This run uses the ASAP7 PDK with modified .lib files. The gates' delay, capacitance and power values were changed, so the results differ from those of the original ASAP7. The other PDK files (.lef, .gds, wire RC) are unchanged.

## config.mk

```make
export PLATFORM = asap7
export DESIGN_NAME = div_unit
export DESIGN_NICKNAME = d
export VERILOG_FILES = /design/src/rtl/div_unit_pkg.sv /design/src/rtl/div_step.sv /design/src/rtl/div_unit.sv
export SDC_FILE = /design/constraint.sdc
export NUM_CORES = 1
export LEC_CHECK = 0
export ABC_AREA = 1
export BC_NLDM_LIB_FILES = /design/modified/asap7sc7p5t_AO_RVT_FF_nldm_211120.lib /design/modified/asap7sc7p5t_INVBUF_RVT_FF_nldm_220122.lib /design/modified/asap7sc7p5t_OA_RVT_FF_nldm_211120.lib /design/modified/asap7sc7p5t_SIMPLE_RVT_FF_nldm_211120.lib /design/modified/asap7sc7p5t_SEQ_RVT_FF_nldm_220123.lib
export BUFFER_PORTS_ARGS = -buffer_cell BUFx4_ASAP7_75t_R
export CAP_MARGIN = 20
export CORE_AREA = 2 2 20.9 21.1
export CORNER = BC
export DETAILED_ROUTE_END_ITERATION = 16
export DIE_AREA = 0 0 22.9 23.1
export PLACE_DENSITY = 0.85
export SYNTH_ARGS = -nofsm -noshare
export SYNTH_HDL_FRONTEND = slang
export SYNTH_SLANG_ARGS = --single-unit
```

## constraint.sdc

```tcl
# times in ps, capacitances in fF
create_clock -name clk -period 530 [get_ports clk]
set_input_delay 79.5 -clock clk [delete_from_list [all_inputs] [get_ports clk]]
set_output_delay 79.5 -clock clk [all_outputs]
set_load 0.5 [all_outputs]
```

## src/rtl/div_unit_pkg.sv

```systemverilog
// Shared execute-stage control codes and divider state encodings.
// Imported by the divider and its datapath step.
package div_unit_pkg;

   localparam logic [3:0] ALU_ADD_CONTROL = 4'b0010;
   localparam logic [3:0] ALU_SUB_CONTROL = 4'b0110;
   localparam logic [3:0] DIV_CONTROL     = 4'b1010;
   localparam logic [3:0] DIVU_CONTROL    = 4'b1011;

   typedef enum logic [1:0] {
      DIV_IDLE = 2'd0,
      DIV_BUSY = 2'd1,
      DIV_DONE = 2'd2
   } div_state_e;

   function automatic logic is_signed_div(input logic [3:0] ctrl);
      return ctrl == DIV_CONTROL;
   endfunction

endpackage

```

## src/rtl/div_step.sv

```systemverilog
// One radix-2 restoring division iteration.
// Purely combinational; the caller registers rem/quo each clock.
module div_step
   import div_unit_pkg::*;
#(
   parameter int WIDTH = 32
) (
   input  logic [WIDTH-1:0] rem,
   input  logic [WIDTH-1:0] quo,
   input  logic [WIDTH-1:0] dvs,
   output logic [WIDTH-1:0] rem_nx,
   output logic [WIDTH-1:0] quo_nx
);

   logic [WIDTH:0] trial;
   logic [WIDTH:0] diff;
   logic           borrow;

   // rem < dvs holds between steps, so WIDTH+1 bits are enough
   always_comb begin
      trial  = {rem, quo[WIDTH-1]};
      diff   = trial - {1'b0, dvs};
      borrow = diff[WIDTH];
      rem_nx = borrow ? trial[WIDTH-1:0] : diff[WIDTH-1:0];
      quo_nx = {quo[WIDTH-2:0], ~borrow};
   end

endmodule

```

## src/rtl/div_unit.sv

```systemverilog
// Multi-cycle DIV/DIVU unit beside the execute-stage ALU.
// Quotient goes to LO, remainder to HI; one quotient bit per clock.
module div_unit
   import div_unit_pkg::*;
#(
   parameter int WIDTH = 32
) (
   input  logic             clk,
   input  logic             rst,
   input  logic             start,
   input  logic             signed_div,
   input  logic [WIDTH-1:0] dividend,
   input  logic [WIDTH-1:0] divisor,
   input  logic             cancel,
   output logic             busy,
   output logic             result_valid,
   output logic [WIDTH-1:0] quotient,
   output logic [WIDTH-1:0] remainder
);

   localparam int CW = $clog2(WIDTH + 1);
   localparam logic [CW-1:0] LAST = CW'(WIDTH - 1);

   div_state_e       state;
   logic [CW-1:0]    cnt;
   logic [WIDTH-1:0] rem;
   logic [WIDTH-1:0] quo;
   logic [WIDTH-1:0] dvs;
   logic             q_neg;
   logic             r_neg;
   logic [WIDTH-1:0] rem_nx;
   logic [WIDTH-1:0] quo_nx;
   logic             a_neg;
   logic             b_neg;

   assign busy  = (state != DIV_IDLE);
   assign a_neg = signed_div & dividend[WIDTH-1];
   assign b_neg = signed_div & divisor[WIDTH-1];

   div_step #(.WIDTH(WIDTH)) u_step (
      .rem    (rem),
      .quo    (quo),
      .dvs    (dvs),
      .rem_nx (rem_nx),
      .quo_nx (quo_nx)
   );

   always_ff @(posedge clk) begin
      if (rst) begin
         state        <= DIV_IDLE;
         cnt          <= '0;
         rem          <= '0;
         quo          <= '0;
         dvs          <= '0;
         q_neg        <= 1'b0;
         r_neg        <= 1'b0;
         result_valid <= 1'b0;
         quotient     <= '0;
         remainder    <= '0;
      end else begin
         result_valid <= 1'b0;
         unique case (state)
            DIV_IDLE: begin
               if (start && !cancel) begin
                  if (divisor == '0) begin
                     quotient     <= '1;
                     remainder    <= dividend;
                     result_valid <= 1'b1;
                     state        <= DIV_DONE;
                  end else begin
                     quo   <= a_neg ? -dividend : dividend;
                     dvs   <= b_neg ? -divisor : divisor;
                     q_neg <= a_neg ^ b_neg;
                     r_neg <= a_neg;
                     rem   <= '0;
                     cnt   <= '0;
                     state <= DIV_BUSY;
                  end
               end
            end
            DIV_BUSY: begin
               if (cancel) begin
                  state <= DIV_IDLE;
               end else begin
                  rem <= rem_nx;
                  quo <= quo_nx;
                  cnt <= cnt + 1'b1;
                  // Last step: publish sign-fixed results
                  if (cnt == LAST) begin
                     quotient     <= q_neg ? -quo_nx : quo_nx;
                     remainder    <= r_neg ? -rem_nx : rem_nx;
                     result_valid <= 1'b1;
                     state        <= DIV_DONE;
                  end
               end
            end
            DIV_DONE: begin
               state <= DIV_IDLE;
            end
            default: begin
               state <= DIV_IDLE;
            end
         endcase
      end
   end

endmodule

```

## asap7_excerpts/config.mk

```make
# From asap7/config.mk (excerpt)
# A value set with ?= is a default, which the design's own settings replace.
export DONT_USE_CELLS          = *x1p*_ASAP7* *xp*_ASAP7*
export DONT_USE_CELLS          += SDF* ICG*
export PLACE_DENSITY ?= 0.60
export MIN_ROUTING_LAYER       ?= M2
export MIN_CLK_ROUTING_LAYER   ?= M4
export MAX_ROUTING_LAYER       ?= M7
```

## asap7_excerpts/tech.lef

```lef
# From asap7/lef/asap7_tech_1x_201209.lef (excerpt)
LAYER M2
  TYPE ROUTING ;
  DIRECTION HORIZONTAL ;
  WIDTH 0.018 ;
  PITCH 0.045 0.036 ;
END M2
LAYER M3
  TYPE ROUTING ;
  DIRECTION VERTICAL ;
  PITCH 0.036 ;
  WIDTH 0.018 ;
END M3
LAYER M4
  TYPE ROUTING ;
  DIRECTION HORIZONTAL ;
  PITCH 0.048 ;
  WIDTH 0.024 ;
END M4
LAYER M5
  TYPE ROUTING ;
  DIRECTION VERTICAL ;
  PITCH 0.048 ;
  WIDTH 0.024 ;
END M5
LAYER M6
  TYPE ROUTING ;
  DIRECTION HORIZONTAL ;
  PITCH 0.064 ;
  WIDTH 0.032 ;
END M6
LAYER M7
  TYPE ROUTING ;
  DIRECTION VERTICAL ;
  PITCH 0.064 ;
  WIDTH 0.032 ;
  TYPE ROUTING ;
  DIRECTION VERTICAL ;
END M7
# From asap7/lef/asap7sc7p5t_28_R_1x_220121a.lef (excerpt)
SITE asap7sc7p5t
  CLASS CORE ;
  SIZE 0.054 BY 0.270 ;
END asap7sc7p5t
```

## asap7_excerpts/setRC.tcl

```tcl
# From asap7/setRC.tcl (excerpt)
# kohm/um and fF/um, for estimates until the routed wires are extracted.
set_layer_rc -layer M2 -resistance 4.62311E-02 -capacitance 1.84542E-01
set_layer_rc -layer M3 -resistance 3.63251E-02 -capacitance 1.53955E-01
set_layer_rc -layer M4 -resistance 2.03083E-02 -capacitance 1.89434E-01
set_layer_rc -layer M5 -resistance 1.93005E-02 -capacitance 1.71593E-01
set_layer_rc -layer M6 -resistance 1.18619E-02 -capacitance 1.76146E-01
set_layer_rc -layer M7 -resistance 1.25311E-02 -capacitance 1.47030E-01
set_wire_rc -signal -resistance 3.23151E-02 -capacitance 1.73323E-01
set_wire_rc -clock -resistance 5.13971E-02 -capacitance 1.44549E-01
```

## asap7_excerpts/modified/cells.lib

```liberty
/* modified .lib: these are not the original PDK's values */
/* Excerpt of the modified library that the flow read. Cells: for some kinds of gate, the type with
   the most total area after synthesis of the first run. It also covers part of the worst setup path
   after layout of the first run. Delay tables are given for some arcs of that path, cut to the rows
   and columns near its slews and loads. Where several tables fit an arc's edges, the slowest sets
   its delay; tables that set no delay on this path are left out. The other tables are samples, cut
   to their first index points. All files have the units and conditions of the first. Other cells,
   attributes and tables are omitted. */
/* /design/modified/asap7sc7p5t_AO_RVT_FF_nldm_211120.lib (modified) */
library (asap7sc7p5t_AO_RVT_FF_nldm_211120) {
  delay_model : table_lookup;
  capacitive_load_unit (1,ff);
  leakage_power_unit : "1pW";
  time_unit : "1ps";
  voltage_unit : "1V";
  nom_voltage : 0.77;
  lu_table_template (delay_template_7x7_x1) {
    variable_1 : input_net_transition;
    variable_2 : total_output_net_capacitance;
  }
  cell (AO21x1_ASAP7_75t_R) {
    area : 0.08748;
    leakage_power () {
      value : 41.8277;
    }
    pin (Y) {
      direction : output;
      function : "(A1 * A2) + (B)";
    }
    pin (A1) {
      direction : input;
      capacitance : 0.620008;
      rise_capacitance : 0.620008;
      fall_capacitance : 0.611597;
    }
    pin (A2) {
      direction : input;
      capacitance : 0.634173;
      rise_capacitance : 0.634173;
      fall_capacitance : 0.634001;
    }
    pin (B) {
      direction : input;
      capacitance : 0.634463;
      rise_capacitance : 0.626818;
      fall_capacitance : 0.634463;
    }
  }
  cell (AOI21x1_ASAP7_75t_R) {
    area : 0.11664;
    pin (Y) {
      direction : output;
      function : "(!A1 * !B) + (!A2 * !B)";
      timing () {
        related_pin : "A2";
        timing_sense : negative_unate;
        timing_type : combinational;
        cell_rise (delay_template_7x7_x1) {
          index_1 ("5, 10, 20");
          index_2 ("2.88, 5.76");
          values ( \
            "10.2485, 15.9513", \
            "11.2014, 16.9016", \
            "13.0751, 18.8315" \
          );
        }
      }
    }
    pin (A1) {
      direction : input;
      capacitance : 1.23979;
      rise_capacitance : 1.22328;
      fall_capacitance : 1.23979;
    }
    pin (A2) {
      direction : input;
      capacitance : 1.08977;
      rise_capacitance : 1.08884;
      fall_capacitance : 1.08977;
    }
    pin (B) {
      direction : input;
      capacitance : 1.24162;
      rise_capacitance : 1.24162;
      fall_capacitance : 1.23913;
    }
  }
}
/* /design/modified/asap7sc7p5t_INVBUF_RVT_FF_nldm_220122.lib (modified) */
library (asap7sc7p5t_INVBUF_RVT_FF_nldm_211120) {
  lu_table_template (delay_template_7x7_x1) {
    variable_1 : input_net_transition;
    variable_2 : total_output_net_capacitance;
  }
  cell (BUFx2_ASAP7_75t_R) {
    area : 0.0729;
    leakage_power () {
      value : 46.0987;
    }
    pin (Y) {
      direction : output;
      function : "A";
    }
    pin (A) {
      direction : input;
      capacitance : 0.519338;
      rise_capacitance : 0.519338;
      fall_capacitance : 0.519035;
    }
  }
  cell (BUFx3_ASAP7_75t_R) {
    area : 0.08748;
    pin (Y) {
      direction : output;
      function : "A";
      timing () {
        related_pin : "A";
        timing_sense : positive_unate;
        timing_type : combinational;
        cell_fall (delay_template_7x7_x1) {
          index_1 ("40, 80, 160, 320");
          index_2 ("23.04, 46.08");
          values ( \
            "31.6485, 45.7859", \
            "37.1403, 51.3102", \
            "44.7902, 58.8626", \
            "56.1023, 70.1977" \
          );
        }
      }
    }
    pin (A) {
      direction : input;
      capacitance : 0.624162;
      rise_capacitance : 0.624029;
      fall_capacitance : 0.624162;
    }
  }
  cell (INVx1_ASAP7_75t_R) {
    area : 0.04374;
    leakage_power () {
      value : 18.2651;
    }
    pin (Y) {
      direction : output;
      function : "!A";
      timing () {
        related_pin : "A";
        timing_sense : negative_unate;
        timing_type : combinational;
        cell_fall (delay_template_7x7_x1) {
          index_1 ("20, 40");
          index_2 ("1.44, 2.88");
          values ( \
            "7.72175, 10.9128", \
            "9.89269, 14.2077" \
          );
        }
      }
    }
    pin (A) {
      direction : input;
      capacitance : 0.765762;
      rise_capacitance : 0.765719;
      fall_capacitance : 0.765762;
    }
  }
}
/* /design/modified/asap7sc7p5t_OA_RVT_FF_nldm_211120.lib (modified) */
library (asap7sc7p5t_OA_RVT_FF_nldm_211120) {
  lu_table_template (delay_template_7x7_x1) {
    variable_1 : input_net_transition;
    variable_2 : total_output_net_capacitance;
  }
  power_lut_template (power_template_7x7_x1) {
    variable_1 : input_transition_time;
    variable_2 : total_output_net_capacitance;
  }
  cell (OAI21x1_ASAP7_75t_R) {
    area : 0.11664;
    leakage_power () {
      value : 47.6188;
    }
    pin (Y) {
      direction : output;
      function : "(!A1 * !A2) + (!B)";
      timing () {
        related_pin : "B";
        timing_sense : negative_unate;
        timing_type : combinational;
        when : "(!A1 * A2)";
        cell_rise (delay_template_7x7_x1) {
          index_1 ("40, 80, 160");
          index_2 ("1.44, 2.88");
          values ( \
            "8.60111, 11.3014", \
            "11.4685, 15.066", \
            "15.4646, 20.3067" \
          );
        }
      }
      internal_power () {
        related_pin : "B";
        when : "(!A1 * A2)";
        rise_power (power_template_7x7_x1) {
          index_1 ("5, 10");
          index_2 ("0.72, 1.44");
          values ( \
            "0.766646, 0.78147", \
            "0.748886, 0.757831" \
          );
        }
      }
    }
    pin (A1) {
      direction : input;
      capacitance : 1.35074;
      rise_capacitance : 1.35074;
      fall_capacitance : 1.33516;
    }
    pin (A2) {
      direction : input;
      capacitance : 1.17602;
      rise_capacitance : 1.17459;
      fall_capacitance : 1.17602;
    }
    pin (B) {
      direction : input;
      capacitance : 1.50299;
      rise_capacitance : 1.50231;
      fall_capacitance : 1.50299;
    }
  }
}
/* /design/modified/asap7sc7p5t_SIMPLE_RVT_FF_nldm_211120.lib (modified) */
library (asap7sc7p5t_SIMPLE_RVT_FF_nldm_250407) {
  lu_table_template (delay_template_7x7) {
    variable_1 : input_net_transition;
    variable_2 : total_output_net_capacitance;
  }
  power_lut_template (power_template_7x7) {
    variable_1 : input_transition_time;
    variable_2 : total_output_net_capacitance;
  }
  cell (AND2x2_ASAP7_75t_R) {
    area : 0.08748;
    cell_leakage_power : 43.867;
    leakage_power () {
      value : 43.867;
    }
    pin (Y) {
      direction : output;
      function : "(A * B)";
      internal_power () {
        related_pin : "B";
        rise_power (power_template_7x7) {
          index_1 ("5, 10, 20");
          index_2 ("1.44, 2.88");
          values ( \
            "0.640996, 0.662401", \
            "0.631304, 0.650014", \
            "0.619106, 0.630679" \
          );
        }
      }
    }
    pin (A) {
      direction : input;
      capacitance : 0.62208;
      rise_capacitance : 0.62208;
      fall_capacitance : 0.60966;
    }
    pin (B) {
      direction : input;
      capacitance : 0.634712;
      rise_capacitance : 0.633753;
      fall_capacitance : 0.634712;
    }
  }
  cell (AND2x4_ASAP7_75t_R) {
    area : 0.1458;
    pin (Y) {
      direction : output;
      function : "(A * B)";
      timing () {
        related_pin : "B";
        timing_sense : positive_unate;
        timing_type : combinational;
        cell_fall (delay_template_7x7) {
          index_1 ("5, 10");
          index_2 ("2.88, 5.76");
          values ( \
            "9.1186, 10.6288", \
            "10.2402, 11.7479" \
          );
        }
      }
    }
    pin (A) {
      direction : input;
      capacitance : 1.24112;
      rise_capacitance : 1.24112;
      fall_capacitance : 1.21625;
    }
    pin (B) {
      direction : input;
      capacitance : 1.19603;
      rise_capacitance : 1.19391;
      fall_capacitance : 1.19603;
    }
  }
  cell (FAx1_ASAP7_75t_R) {
    area : 0.20412;
    cell_leakage_power : 87.258;
    leakage_power () {
      value : 87.258;
    }
    pin (CON) {
      direction : output;
      function : "(!A * !B) + (!A * !CI) + (!B * !CI)";
      timing () {
        related_pin : "CI";
        timing_sense : negative_unate;
        timing_type : combinational;
        when : "(!A * B)";
        cell_rise (delay_template_7x7) {
          index_1 ("10, 20");
          index_2 ("2.88, 5.76");
          values ( \
            "22.7325, 35.6177", \
            "25.3745, 38.3067" \
          );
        }
      }
    }
    pin (SN) {
      direction : output;
      function : "(A * B * !CI) + (A * !B * CI) + (!A * B * CI) + (!A * !B * !CI)";
    }
    pin (A) {
      direction : input;
      capacitance : 2.14544;
      rise_capacitance : 2.14544;
      fall_capacitance : 2.14347;
    }
    pin (B) {
      direction : input;
      capacitance : 2.35408;
      rise_capacitance : 2.35065;
      fall_capacitance : 2.35408;
    }
    pin (CI) {
      direction : input;
      capacitance : 1.73385;
      rise_capacitance : 1.73149;
      fall_capacitance : 1.73385;
    }
  }
  cell (NAND2x1_ASAP7_75t_R) {
    area : 0.08748;
    cell_leakage_power : 29.2091;
    leakage_power () {
      value : 29.2091;
    }
    pin (Y) {
      direction : output;
      function : "(!A) + (!B)";
      timing () {
        related_pin : "A";
        timing_sense : negative_unate;
        timing_type : combinational;
        cell_rise (delay_template_7x7) {
          index_1 ("20, 40, 80");
          index_2 ("1.44, 2.88");
          values ( \
            "15.2785, 19.5146", \
            "20.3555, 25.8749", \
            "27.7339, 35.0034" \
          );
        }
      }
    }
    pin (A) {
      direction : input;
      capacitance : 1.42425;
      rise_capacitance : 1.42425;
      fall_capacitance : 1.37981;
    }
    pin (B) {
      direction : input;
      capacitance : 1.42633;
      rise_capacitance : 1.4242;
      fall_capacitance : 1.42633;
    }
  }
  cell (NOR2x1_ASAP7_75t_R) {
    area : 0.08748;
    cell_leakage_power : 30.2761;
    leakage_power () {
      value : 30.2761;
    }
    pin (Y) {
      direction : output;
      function : "(!A * !B)";
      timing () {
        related_pin : "A";
        timing_sense : negative_unate;
        timing_type : combinational;
        cell_rise (delay_template_7x7) {
          index_1 ("5, 10, 20");
          index_2 ("0.72, 1.44");
          values ( \
            "7.07036, 9.03887", \
            "8.34035, 10.3717", \
            "9.97651, 12.3984" \
          );
        }
      }
    }
    pin (A) {
      direction : input;
      capacitance : 1.24196;
      rise_capacitance : 1.20013;
      fall_capacitance : 1.24196;
    }
    pin (B) {
      direction : input;
      capacitance : 1.25878;
      rise_capacitance : 1.25878;
      fall_capacitance : 1.25654;
    }
  }
  cell (OR4x1_ASAP7_75t_R) {
    area : 0.10206;
    cell_leakage_power : 40.2912;
    leakage_power () {
      value : 40.2912;
    }
    pin (Y) {
      direction : output;
      function : "(A) + (B) + (C) + (D)";
      timing () {
        related_pin : "A";
        timing_sense : positive_unate;
        timing_type : combinational;
        cell_rise (delay_template_7x7) {
          index_1 ("5, 10");
          index_2 ("0.72, 1.44");
          values ( \
            "7.8539, 9.47552", \
            "8.97608, 10.5997" \
          );
        }
      }
    }
    pin (A) {
      direction : input;
      capacitance : 0.913133;
      rise_capacitance : 0.913133;
      fall_capacitance : 0.910978;
    }
    pin (B) {
      direction : input;
      capacitance : 0.852967;
      rise_capacitance : 0.83698;
      fall_capacitance : 0.852967;
    }
    pin (C) {
      direction : input;
      capacitance : 0.851144;
      rise_capacitance : 0.833536;
      fall_capacitance : 0.851144;
    }
    pin (D) {
      direction : input;
      capacitance : 0.876316;
      rise_capacitance : 0.857171;
      fall_capacitance : 0.876316;
    }
  }
  cell (XOR2x2_ASAP7_75t_R) {
    area : 0.16038;
    cell_leakage_power : 69.3968;
    leakage_power () {
      value : 69.3968;
    }
    pin (Y) {
      direction : output;
      function : "(A * !B) + (!A * B)";
      timing () {
        related_pin : "A";
        timing_sense : non_unate;
        timing_type : combinational;
        cell_rise (delay_template_7x7) {
          index_1 ("5, 10");
          index_2 ("1.44, 2.88");
          values ( \
            "17.6032, 19.5733", \
            "18.7214, 20.6946" \
          );
        }
      }
    }
    pin (A) {
      direction : input;
      capacitance : 1.21491;
      rise_capacitance : 1.12084;
      fall_capacitance : 1.21491;
    }
    pin (B) {
      direction : input;
      capacitance : 1.31972;
      rise_capacitance : 1.31972;
      fall_capacitance : 1.31174;
    }
  }
}
/* /design/modified/asap7sc7p5t_SEQ_RVT_FF_nldm_220123.lib (modified) */
library (asap7sc7p5t_SEQ_RVT_FF_nldm_220123) {
  lu_table_template (delay_template_7x7) {
    variable_1 : input_net_transition;
    variable_2 : total_output_net_capacitance;
  }
  power_lut_template (passive_power_template_7x1) {
    variable_1 : input_transition_time;
  }
  cell (DFFHQNx1_ASAP7_75t_R) {
    area : 0.2916;
    leakage_power () {
      value : 69.3211;
    }
    pin (QN) {
      direction : output;
      function : "IQN";
      timing () {
        related_pin : "CLK";
        timing_sense : non_unate;
        timing_type : rising_edge;
        cell_fall (delay_template_7x7) {
          index_1 ("10, 20");
          index_2 ("1.44, 2.88, 5.76, 11.52");
          values ( \
            "34.7049, 40.0784, 48.3172, 62.0467", \
            "37.2308, 42.5986, 50.8401, 64.5978" \
          );
        }
      }
    }
    pin (CLK) {
      direction : input;
      capacitance : 0.657733;
      rise_capacitance : 0.651986;
      fall_capacitance : 0.657733;
      internal_power () {
        when : "(!D * !QN)";
        fall_power (passive_power_template_7x1) {
          index_1 ("5, 10");
          values ( \
            "0.773734, 0.767489" \
          );
        }
      }
    }
    pin (D) {
      direction : input;
      capacitance : 0.782901;
      rise_capacitance : 0.782901;
      fall_capacitance : 0.780263;
    }
    ff (IQN,IQNN) {
      clocked_on : "CLK";
      next_state : "!D";
    }
  }
}
```

Results with the modified .lib:
# --- The excerpt's cells in the synthesized netlist of the first run ---
synth_cell_usage:
  columns: ["cell_type", "count", "area_um2"]
  rows:
  - ["DFFHQNx1", 171, 49.864]
  - ["AND2x2", 240, 20.995]
  - ["OAI21x1", 178, 20.762]
  - ["AO21x1", 232, 20.295]
  - ["INVx1", 337, 14.740]
  - ["AOI21x1", 125, 14.580]
  - ["XOR2x2", 58, 9.302]
  - ["NOR2x1", 69, 6.036]
  - ["BUFx2", 80, 5.832]
  - ["NAND2x1", 57, 4.986]
  - ["AND2x4", 19, 2.770]
  - ["BUFx3", 14, 1.225]
  - ["OR4x1", 4, 0.408]
  - ["FAx1", 1, 0.204]
  - ["other types (30)", 429, 50.651]
  - ["all cells", 2014, 222.651]

# --- Slew, load and delay along the final worst setup path of the first run ---
# Loads are pin plus wire capacitance. Wire resistance can move a delay away from a plain table lookup.
layout_launch:
  path_type: "register to register"
  launch_clk_at_ps: 48.7
layout_arcs:
  columns: ["cell_type", "arc", "edges", "input_wire_delay_ps", "input_transition_ps", "fanout", "output_load_fF", "arc_delay_ps", "out_arrival_ps"]
  rows:
  - ["DFFHQNx1", "CLK->QN", "rise->fall", 0.0, 10.7, 4, 5.65, 47.9, 96.5]
  - ["NAND2x1", "A->Y", "fall->rise", 0.6, 36.2, 3, 2.71, 23.9, 121.1]
  - ["INVx1", "A->Y", "rise->fall", 0.3, 28.1, 1, 1.80, 9.4, 130.8]
  - ["FAx1", "CI->CON", "fall->rise", 0.1, 12.0, 3, 3.73, 27.0, 157.9]
  - ["OAI21x1", "B->Y", "rise->fall", 0.2, 51.8, 1, 1.15, 10.3, 168.4]
  - ["AOI21x1", "A2->Y", "fall->rise", 0.1, 12.4, 3, 3.82, 13.4, 181.8]
  - ["AOI21x1", "A1->Y", "rise->fall", 0.4, 21.9, 2, 3.34, 12.7, 195.0]
  - ["OAI21x1", "A2->Y", "fall->rise", 0.6, 17.4, 4, 4.55, 14.0, 209.6]
  - ["AOI211x1", "A1->Y", "rise->fall", 0.7, 23.4, 8, 11.13, 43.5, 253.8]
  - ["BUFx3", "A->Y", "fall->fall", 2.1, 87.6, 22, 33.63, 38.7, 294.6]
  - ["OAI21x1", "A1->Y", "fall->rise", 12.0, 63.7, 3, 3.59, 20.9, 327.5]
  - ["AOI22x1", "A2->Y", "rise->fall", 0.3, 26.8, 8, 7.06, 19.7, 347.5]
  - ["AND2x2", "A->Y", "fall->fall", 0.9, 32.1, 2, 1.97, 16.2, 364.6]
  - ["AND2x4", "B->Y", "fall->fall", 0.1, 6.3, 3, 3.08, 9.4, 374.1]
  - ["AO21x1", "A2->Y", "fall->fall", 0.5, 5.4, 6, 9.55, 26.5, 401.0]
  - ["OAI21x1", "B->Y", "fall->rise", 2.3, 43.3, 2, 2.66, 11.1, 414.4]
  - ["OAI21x1", "A2->Y", "rise->fall", 0.3, 35.7, 1, 1.31, 8.0, 422.7]
  - ["OAI21x1", "A2->Y", "fall->rise", 0.1, 18.5, 1, 1.28, 8.4, 431.2]
  - ["AND2x4", "A->Y", "rise->rise", 0.1, 10.3, 1, 0.86, 9.1, 440.4]
layout_capture:
  arrival_ps: 440.5
  required_ps: 572.0
  setup_slack_ps: 131.5

Results with the modified .lib:
==> flow_summary.yaml, run 1 <==
run_status:
  status: "finished clean"
critical_path:
  critPathBufInv: 2
  cp-end-kind: "flop"
  slowest_delay_ps: 48
  critPathArrivalTime_ps: 441
  crit_slowest_cell: "DFFHQNx1"
  critical-path-top-delay-family: "compound AO/OA/AOI/OAI gates"
  worstPathMaxFanout: 22
  cp_cell_sequence: "NAND2x1 > INVx1 > FAx1 > OAI21x1 > AOI21x1 > AOI21x1 > OAI21x1 > AOI211x1 > BUFx3 > OAI21x1 > AOI22x1 > AND2x2 > AND2x4 > AO21x1 > OAI21x1 > OAI21x1 > OAI21x1 > AND2x4"
  worstSetupStartpointType: "flop"
  required_ps: 572
  crit_path_frequent_cell: "OAI21x1"
  timing_worst_setup_path_type: "reg -> reg"
route:
  drt_iter0_markers: 437
  drc_errors: 0
  first_pass_iters: 4
  wl_m4_um: 696
  routed.top_layer: "M6"
  wl_m3_um: 2680
  routed_wirelength_um: 5350
  ant_nets: 0
  avgViaCountPerCell: 7.83
  wl_per_cell_um: 2.41
  dr_total_vias: 17400
  wl_m2_um: 1830
sta:
  worstMarginPinSlew_ps: 219
  slew_violations: 0
  finalHoldViolCount: 0
  final-setup-viol-count: 0
  fmax_mhz: 2510
  finalSetupTns_ps: 0
  fin_crit_ps: 399
  grt_setup_unrepaired: "no"
  fin_hold_ws_ps: 36.2
  fin_crit_sh_pct: 75.2
  skew_ps: 7.48
  relSlewSlack_pct: 31.5
logic_synthesis:
  syn_area_per_cell_um2: 0.111
  synth_fp_nets: 2084
  synthDistinctLibCells: 44
  yosysWarnings: 1
  yosysSeqAreaShare_pct: 22.4
  syn_area_um2: 223
  syn_inst: 2014
  ys_ff_latch: 171
die:
  num_io_pins: 135
  die_h_um: 23.1
  coreArea_um2: 356
  initial_core_util_pct: 62.5
  rows: 70
  die-area_um2: 529
  die_w_um: 22.9
layout:
  final_common_cell: "INVx1"
  layout_common_cells: "INVx1 (336), AND2x2 (240), AO21x1 (232)"
  area_growth_pct: 6.28
  layout.nets: 2141
  nFillCells: 1876
  finalInstanceArea_um2: 237
  diodes: 0
  regArea_um2: 49.9
  drive_above_1_share_pct: 34.1
  multiInputGateArea_um2: 147
clock_network:
  cts_tree: "built"
  cts_inserted_buffers: 17
  postCtsSetupBuffers: 0
  cts.sinks: 171
  cts_hold_buf: 0
  cts_resized: 0
  htreeDepth: 4
  clk_transition_reported_paths_ps: 12
  cts-root-buf: "BUFx4"
  clk_path_buf_depth: 2
  clk_latency_ps: 54
placed_design:
  port_buffers: 134
  place.detailed.hpwl_um: 4200
  place.gp.congestion: 0.626
  placed_cell_area_um2: 231
power:
  power.leakage_nw: 84.5
  power_density_nw_per_um2: 7000
  total_power_mw: 1.66
  peakVddDrop_uv: 2600
grt:
  grt_start_max_net_pins: 48
  grtUsageTotal_pct: 12.0
  grt_overflow: 0
  grt_first_pass_wirelength_um: 8280
  grt_pass1_vias: 15800
flow_run:
  maxCapViolations: 0
hold_path:
  hold_path.class: "reg -> reg"
## layer usage
layer | up-vias | GRT usage (%)
M1 | 6741 | -
M5 | 2 | 2.41
M3 | 1294 | 25.2
M7 | - | 0
M2 | 9230 | 26.8
M6 | 0 | 0
M4 | 143 | 3.38
## power breakdown
group | total, mW | internal [mW] | switching (mW)
logic | 0.576 | 0.309 | 0.267
clock network | 0.500 | 0.255 | 0.245
registers | 0.580 | 0.549 | 0.0304
total | 1.66 | 1.11 | 0.542
## path summary, 6_finish.rpt
check	start	to	slack, ps	cells past startpoint
worst max-delay path	quo[31]$_SDFFE_PP0P_	remainder[27]$_SDFFE_PP0P_	131	18
worst min-delay path	quotient[11]$_SDFFE_PP0P_	quotient[11]$_SDFFE_PP0P_	36	1
worst max register to register	quo[31]$_SDFFE_PP0P_	remainder[27]$_SDFFE_PP0P_	131	18
worst min register to register	quotient[11]$_SDFFE_PP0P_	quotient[11]$_SDFFE_PP0P_	36	1
## synthesized netlist by cell type (all sizes together)
cell type	n	area share, %
AND2	259	11
AND3	115	4.5
AND4	22	1.0
AND5	3	0.16
AO21	234	9.2
AO22	9	0.53
AO221	5	0.33
AO31	1	0.10
AO32	17	0.89
AOI21	125	6.5
AOI211	4	0.31
AOI22	9	0.59
AOI221	11	1.0
BUF	115	5.0
DFFHQN	171	22
FA	1	0.092
INV	340	6.7
MAJ	1	0.059
NAND2	57	2.2
NOR2	71	2.8
NOR3	1	0.072
OA21	103	4.7
OA211	36	1.9
OAI21	178	9.3
OR2	4	0.16
OR3	2	0.079
OR4	4	0.18
XNOR2	58	4.2
XOR2	58	4.2
## cell families after synthesis
kind of cell / after synthesis / synth area share (%)
xor+xnor: 116 / 8.38
compound gates: 732 / 35.5
fa+ha+maj: 2 / 0.151
buf+inv: 455 / 11.7
flops: 171 / 22.4
simple gates: 538 / 21.9
## area by class of cell
cell class,instances,area share (%)
clock buffers,18,1.52
clock inverters,13,0.807
inverters,340,6.31
multi-input cells,1388,62.0
flip-flops and latches,171,21.1
well taps,140,1.73
repair buffers,153,6.53
## sequential cells by signal, indices dropped and copies added, names as in the netlist
name          cells
state             2
remainder        32
rem              32
cnt               6
r_neg             1
q_neg             1
quo              32
dvs              32
quotient         32
result_valid      1
## per-stage QoR
step	worst slack (ps)	utilization, %	cells
2_1_floorplan	219	-	2014
3_3_place_gp	130	64.9	2192
3_5_place_dp	126	64.9	2192
4_1_cts	141	66.4	2223
5_1_grt	125	66.4	2223
6_report	131	66.4	2223
(Power assumes the default switching activity.)
==> run 2: changes to the inputs <==
- CORE_AREA: 2 2 20.9 21.1 -> 2 2 21.1 21.3
- DIE_AREA: 0 0 22.9 23.1 -> 0 0 23.1 23.3
- PLACE_DENSITY: 0.85 -> 0.83
- clock period: 530 -> 397 ps (I/O delays scaled with it)
Results with the modified .lib:
==> flow_summary.yaml, run 2 (synthesis gave the netlist of run 1 again) <==
clock_network:
  clk_transition_reported_paths_ps: 12
  cts_hold_buf: 0
  clk_path_buf_depth: 2
  cts.sinks: 171
  htreeDepth: 4
  cts_tree: "built"
  postCtsSetupBuffers: 0
  cts_inserted_buffers: 17
  cts_resized: 0
  clk_latency_ps: 51
  cts-root-buf: "BUFx4"
die:
  rows: 70
  die-area_um2: 538
  initial_core_util_pct: 62.0
  die_w_um: 23.1
  num_io_pins: 135
  coreArea_um2: 359
  die_h_um: 23.3
layout:
  fin_cells: 2234
  layout.nets: 2151
  diodes: 0
  nFillCells: 1906
  utilization_pct: 66.4
  final_common_cell: "INVx1"
  drive_above_1_share_pct: 34.4
  layout_common_cells: "INVx1 (337), AND2x2 (240), AO21x1 (232)"
  multiInputGateArea_um2: 147
  area_growth_pct: 7.06
  finalInstanceArea_um2: 238
  regArea_um2: 49.9
route:
  dr_total_vias: 17600
  drc_errors: 0
  first_pass_iters: 4
  avgViaCountPerCell: 7.86
  ant_nets: 0
  drt_iter0_markers: 313
  wl_per_cell_um: 2.40
  routed_wirelength_um: 5370
power:
  peakVddDrop_uv: 3540
  power.leakage_nw: 85.5
  power_density_nw_per_um2: 9480
  total_power_mw: 2.26
critical_path:
  required_ps: 438
  cp_cell_sequence: "NAND2x1 > INVx1 > FAx1 > OAI21x1 > AOI21x1 > AOI21x1 > OAI21x1 > AOI211x1 > BUFx3 > OAI21x1 > AOI22x1 > AND2x2 > AND2x4 > AO21x1 > OAI21x1 > OAI21x1 > OAI21x1 > AND2x4"
  cp-end-kind: "flop"
  critical-path-top-delay-family: "compound AO/OA/AOI/OAI gates"
  critPathArrivalTime_ps: 394
  crit_path_frequent_cell: "OAI21x1"
  crit_slowest_cell: "DFFHQNx1"
  worstSetupStartpointType: "flop"
  worstPathMaxFanout: 29
  slowest_delay_ps: 48
  timing_worst_setup_path_type: "reg -> reg"
  critPathBufInv: 2
sta:
  relSlewSlack_pct: 52.8
  finalHoldViolCount: 0
  fmax_mhz: 2830
  grt_setup_unrepaired: "no"
  finalSetupTns_ps: 0
  slew_violations: 0
  skew_ps: 4.59
  worstMarginPinSlew_ps: 151
  fin_crit_ps: 353
  fin_crit_sh_pct: 88.9
  final-setup-viol-count: 0
grt:
  grt_pass1_vias: 15800
  grt_start_max_net_pins: 78
  grt_first_pass_wirelength_um: 8290
  grt_overflow: 0
  grtUsageTotal_pct: 11.9
flow_run:
  maxCapViolations: 0
placed_design:
  placed_cell_area_um2: 232
  place.gp.congestion: 0.637
  place.detailed.hpwl_um: 4300
  dp_cells: 2202
  port_buffers: 134
hold_path:
  hold_path.class: "in -> reg"
run_status:
  status: "finished clean"
run 2: cell types whose count changed in the layout (fill, tap and decap cells not counted):
cell	before	now
BUFx3	17	23
BUFx6f	2	6
INVx4	3	0
BUFx12	1	3
BUFx5	0	1
CKINVDCx5p33	2	3
INVx1	336	337
INVx2	4	3
run 2: layout make-up:
cell class / instances / share of cell area, %
inverters: 340 / 6.26
well taps: 140 / 1.71
repair buffers: 163 / 6.95
clock buffers: 21 / 1.76
flip-flops and latches: 171 / 20.9
clock inverters: 11 / 0.826
multi-input cells: 1388 / 61.6
run 2: report_power, final:
part	total [mW]	switching [mW]	internal, mW	leakage (nW)
Clock	0.713	0.324	0.389	2.62
Sequential	0.772	0.0378	0.734	12.9
Combinational	0.775	0.360	0.414	70.0
Total	2.26	0.722	1.54	85.5
run 2: per-stage QoR:
step / hold slack [ps] / setup slack [ps]
after floorplan: 34.8 / 90.2
after global placement: 36.1 / 54.8
after detailed placement: 36.2 / 48.5
after CTS: 21.9 / 50.2
after global routing: 21.6 / 35.4
final: 24.0 / 44.0
run 2: final timing paths:
check                                                   to            startpoint  slack [ps]  cells past startpoint
worst max register to register  remainder[27]$_SDFFE_PP0P_  quo[31]$_SDFFE_PP0P_          44                     18
worst min register to register        dvs[24]$_SDFFE_PP0P_  dvs[24]$_SDFFE_PP0P_          36                      1
worst max-delay path            remainder[27]$_SDFFE_PP0P_  quo[31]$_SDFFE_PP0P_          44                     18
worst min-delay path                  quo[25]$_SDFFE_PP0P_          dividend[25]          24                      3
run 2: tightest hold or removal path, cell delays in order:
cell and delay (ps):
BUFx4 13, OAI21x1 7, AOI21x1 5
run 2: layer usage:
metal | wire [µm] | up-vias | global-route usage [%]
M2 | 1920 | 9367 | 27.0
M7 | 3 | - | 0.0739
M1 | - | 6759 | -
M6 | 0 | 2 | 0.0113
M5 | 135 | 2 | 2.20
M3 | 2600 | 1302 | 24.4
M4 | 712 | 128 | 3.56
==> run 3: changes to the inputs <==
- CELL_PAD_IN_SITES_DETAIL_PLACEMENT: unset -> 2
- CELL_PAD_IN_SITES_GLOBAL_PLACEMENT: unset -> 2
- CORE_AREA: 2 2 21.1 21.3 -> 2 2 26 26.2
- DIE_AREA: 0 0 23.1 23.3 -> 0 0 28 28.2
Results with the modified .lib:
==> flow_summary.yaml, run 3 (synthesis gave the netlist of run 1 again) <==
clock_network:
  cts_resized: 0
  clk_latency_ps: 49
  cts_tree: "built"
  htreeDepth: 4
  cts.sinks: 171
  clk_path_buf_depth: 2
  cts-root-buf: "BUFx8"
  clk_transition_reported_paths_ps: 10
  cts_hold_buf: 0
  postCtsSetupBuffers: 0
  cts_inserted_buffers: 17
power:
  power.leakage_nw: 86.5
  p_clk_share_pct: 35.2
  internal-power_mw: 1.66
  combPwrFrac_pct: 32.6
  sw_frac_of_total_pct: 31.3
  power_density_nw_per_um2: 10000
  total_power_mw: 2.41
  peakVddDrop_uv: 4080
  switching_power_mw: 0.753
  seq_power_share_pct: 32.2
layout:
  nFillCells: 3709
  final_common_cell: "INVx1"
  finalInstanceArea_um2: 240
  area_growth_pct: 7.98
  drive_above_1_share_pct: 34.4
  layout.nets: 2153
  layout_common_cells: "INVx1 (336), AND2x2 (240), AO21x1 (232)"
  diodes: 0
sta:
  fmax_mhz: 2730
  fin_hold_ws_ps: 28.0
  slew_violations: 0
  worstMarginPinSlew_ps: 145
  final-setup-viol-count: 0
  grt_setup_unrepaired: "no"
  finalSetupTns_ps: 0
  fin_crit_sh_pct: 92.1
  skew_ps: 6.12
  finalHoldViolCount: 0
  fin_crit_ps: 366
  relSlewSlack_pct: 54.7
critical_path:
  timing_worst_setup_path_type: "reg -> reg"
  slowest_delay_ps: 47
  crit_slowest_cell: "DFFHQNx1"
  worstSetupStartpointType: "flop"
  cp_cell_sequence: "NAND2x1 > INVx1 > FAx1 > OAI21x1 > AOI21x1 > AOI21x1 > OAI21x1 > AOI211x1 > NOR2x2 > AND3x1 > AND3x1 > AO21x1 > AND3x1 > XOR2x2 > OAI21x1 > AOI21x1"
  cp-end-kind: "flop"
  worstPathMaxFanout: 11
  critPathArrivalTime_ps: 399
  required_ps: 430
grt:
  grt_first_pass_wirelength_um: 9750
  grtUsageTotal_pct: 9.82
  grt_pass1_vias: 16800
  grt_start_max_net_pins: 48
  grt_overflow: 0
route:
  ant_nets: 0
  drt_iter0_markers: 220
  first_pass_iters: 6
  routed_wirelength_um: 6460
  drc_errors: 0
  dr_total_vias: 17400
  wl_m2_um: 2590
  wl_m3_um: 3300
  wl_per_cell_um: 2.85
  wl_m4_um: 429
  avgViaCountPerCell: 7.67
placed_design:
  port_buffers: 134
  place.gp.congestion: 0.588
  place.detailed.hpwl_um: 5220
  placed_cell_area_um2: 234
die:
  coreArea_um2: 575
  rows: 89
  die-area_um2: 790
  num_io_pins: 135
  initial_core_util_pct: 38.7
  die_w_um: 28
  die_h_um: 28.2
flow_run:
  maxCapViolations: 0
run_status:
  status: "finished clean"
hold_path:
  hold_path.class: "in -> reg"
[run 3: cell types whose count changed in the layout (fill, tap and decap cells not counted), moves of 2 or more]
cell,change
BUFx6f,+3
INVx4,+6
BUFx16f,+16
BUFx10,-16
BUFx12,-3
INVx5,-2
CKINVDCx5p33,-2
[run 3: final timing paths]
path                                                start                        end  slack (ps)  cells past startpoint
worst max-delay path                 quo[31]$_SDFFE_PP0P_  quotient[27]$_SDFFE_PP0P_          31                     16
worst min-delay path                           divisor[0]        dvs[0]$_SDFFE_PP0P_          28                      2
worst max register to register       quo[31]$_SDFFE_PP0P_  quotient[27]$_SDFFE_PP0P_          31                     16
worst min register to register  quotient[11]$_SDFFE_PP0P_  quotient[11]$_SDFFE_PP0P_          37                      1
[run 3: critical path, delay by kind of cell (launching register included)]
family / cells / cell delay [ps]
AO/OA/AOI/OAI: 8 / 122
AND/OR/NAND/NOR: 5 / 121
flip-flops: 1 / 47
adder cells (fa/ha/maj): 1 / 27
XOR/XNOR: 1 / 18
buffers and inverters: 1 / 10
[run 3: power by group through the flow]
stage / logic, mW / registers (mW) / clock network (mW)
3_3_place_gp: 0.774 / 0.793 / 0
3_5_place_dp: 0.783 / 0.794 / 0
4_1_cts: 0.785 / 0.777 / 0.857
5_1_grt: 0.812 / 0.777 / 0.879
2_1_floorplan: 0.685 / 0.779 / 0
6_report: 0.784 / 0.776 / 0.848
[run 3: per-layer routing]
layer	vias up	global-route usage [%]	share of wire [%]
M5	0	1.88	2.2
M6	0	0	0
M7	-	0	0
M3	666	21.2	51
M1	6762	-	-
M2	9881	21.7	40
M4	110	2.53	6.6
[run 3: through the flow]
step	std cells	utilization (%)	setup WS [ps]
final	2272	41.8	31.2
after CTS	2272	41.8	30.8
after global routing	2272	41.8	15.2
after global placement	2242	40.7	44.8
after detailed placement	2242	40.7	36.3
after floorplan	2014	-	90.2
[run 3: final cells by class]
| cell class | instances | area, µm² | share of cell area [%] |
|---|---|---|---|
| repair buffers | 165 | 16.9 | 7.03 |
| multi-input cells | 1388 | 147 | 61.1 |
| inverters | 340 | 14.9 | 6.21 |
| clock inverters | 12 | 1.30 | 0.540 |
| clock buffers | 18 | 5.42 | 2.26 |
| flip-flops and latches | 171 | 49.9 | 20.7 |
| well taps | 178 | 5.19 | 2.16 |
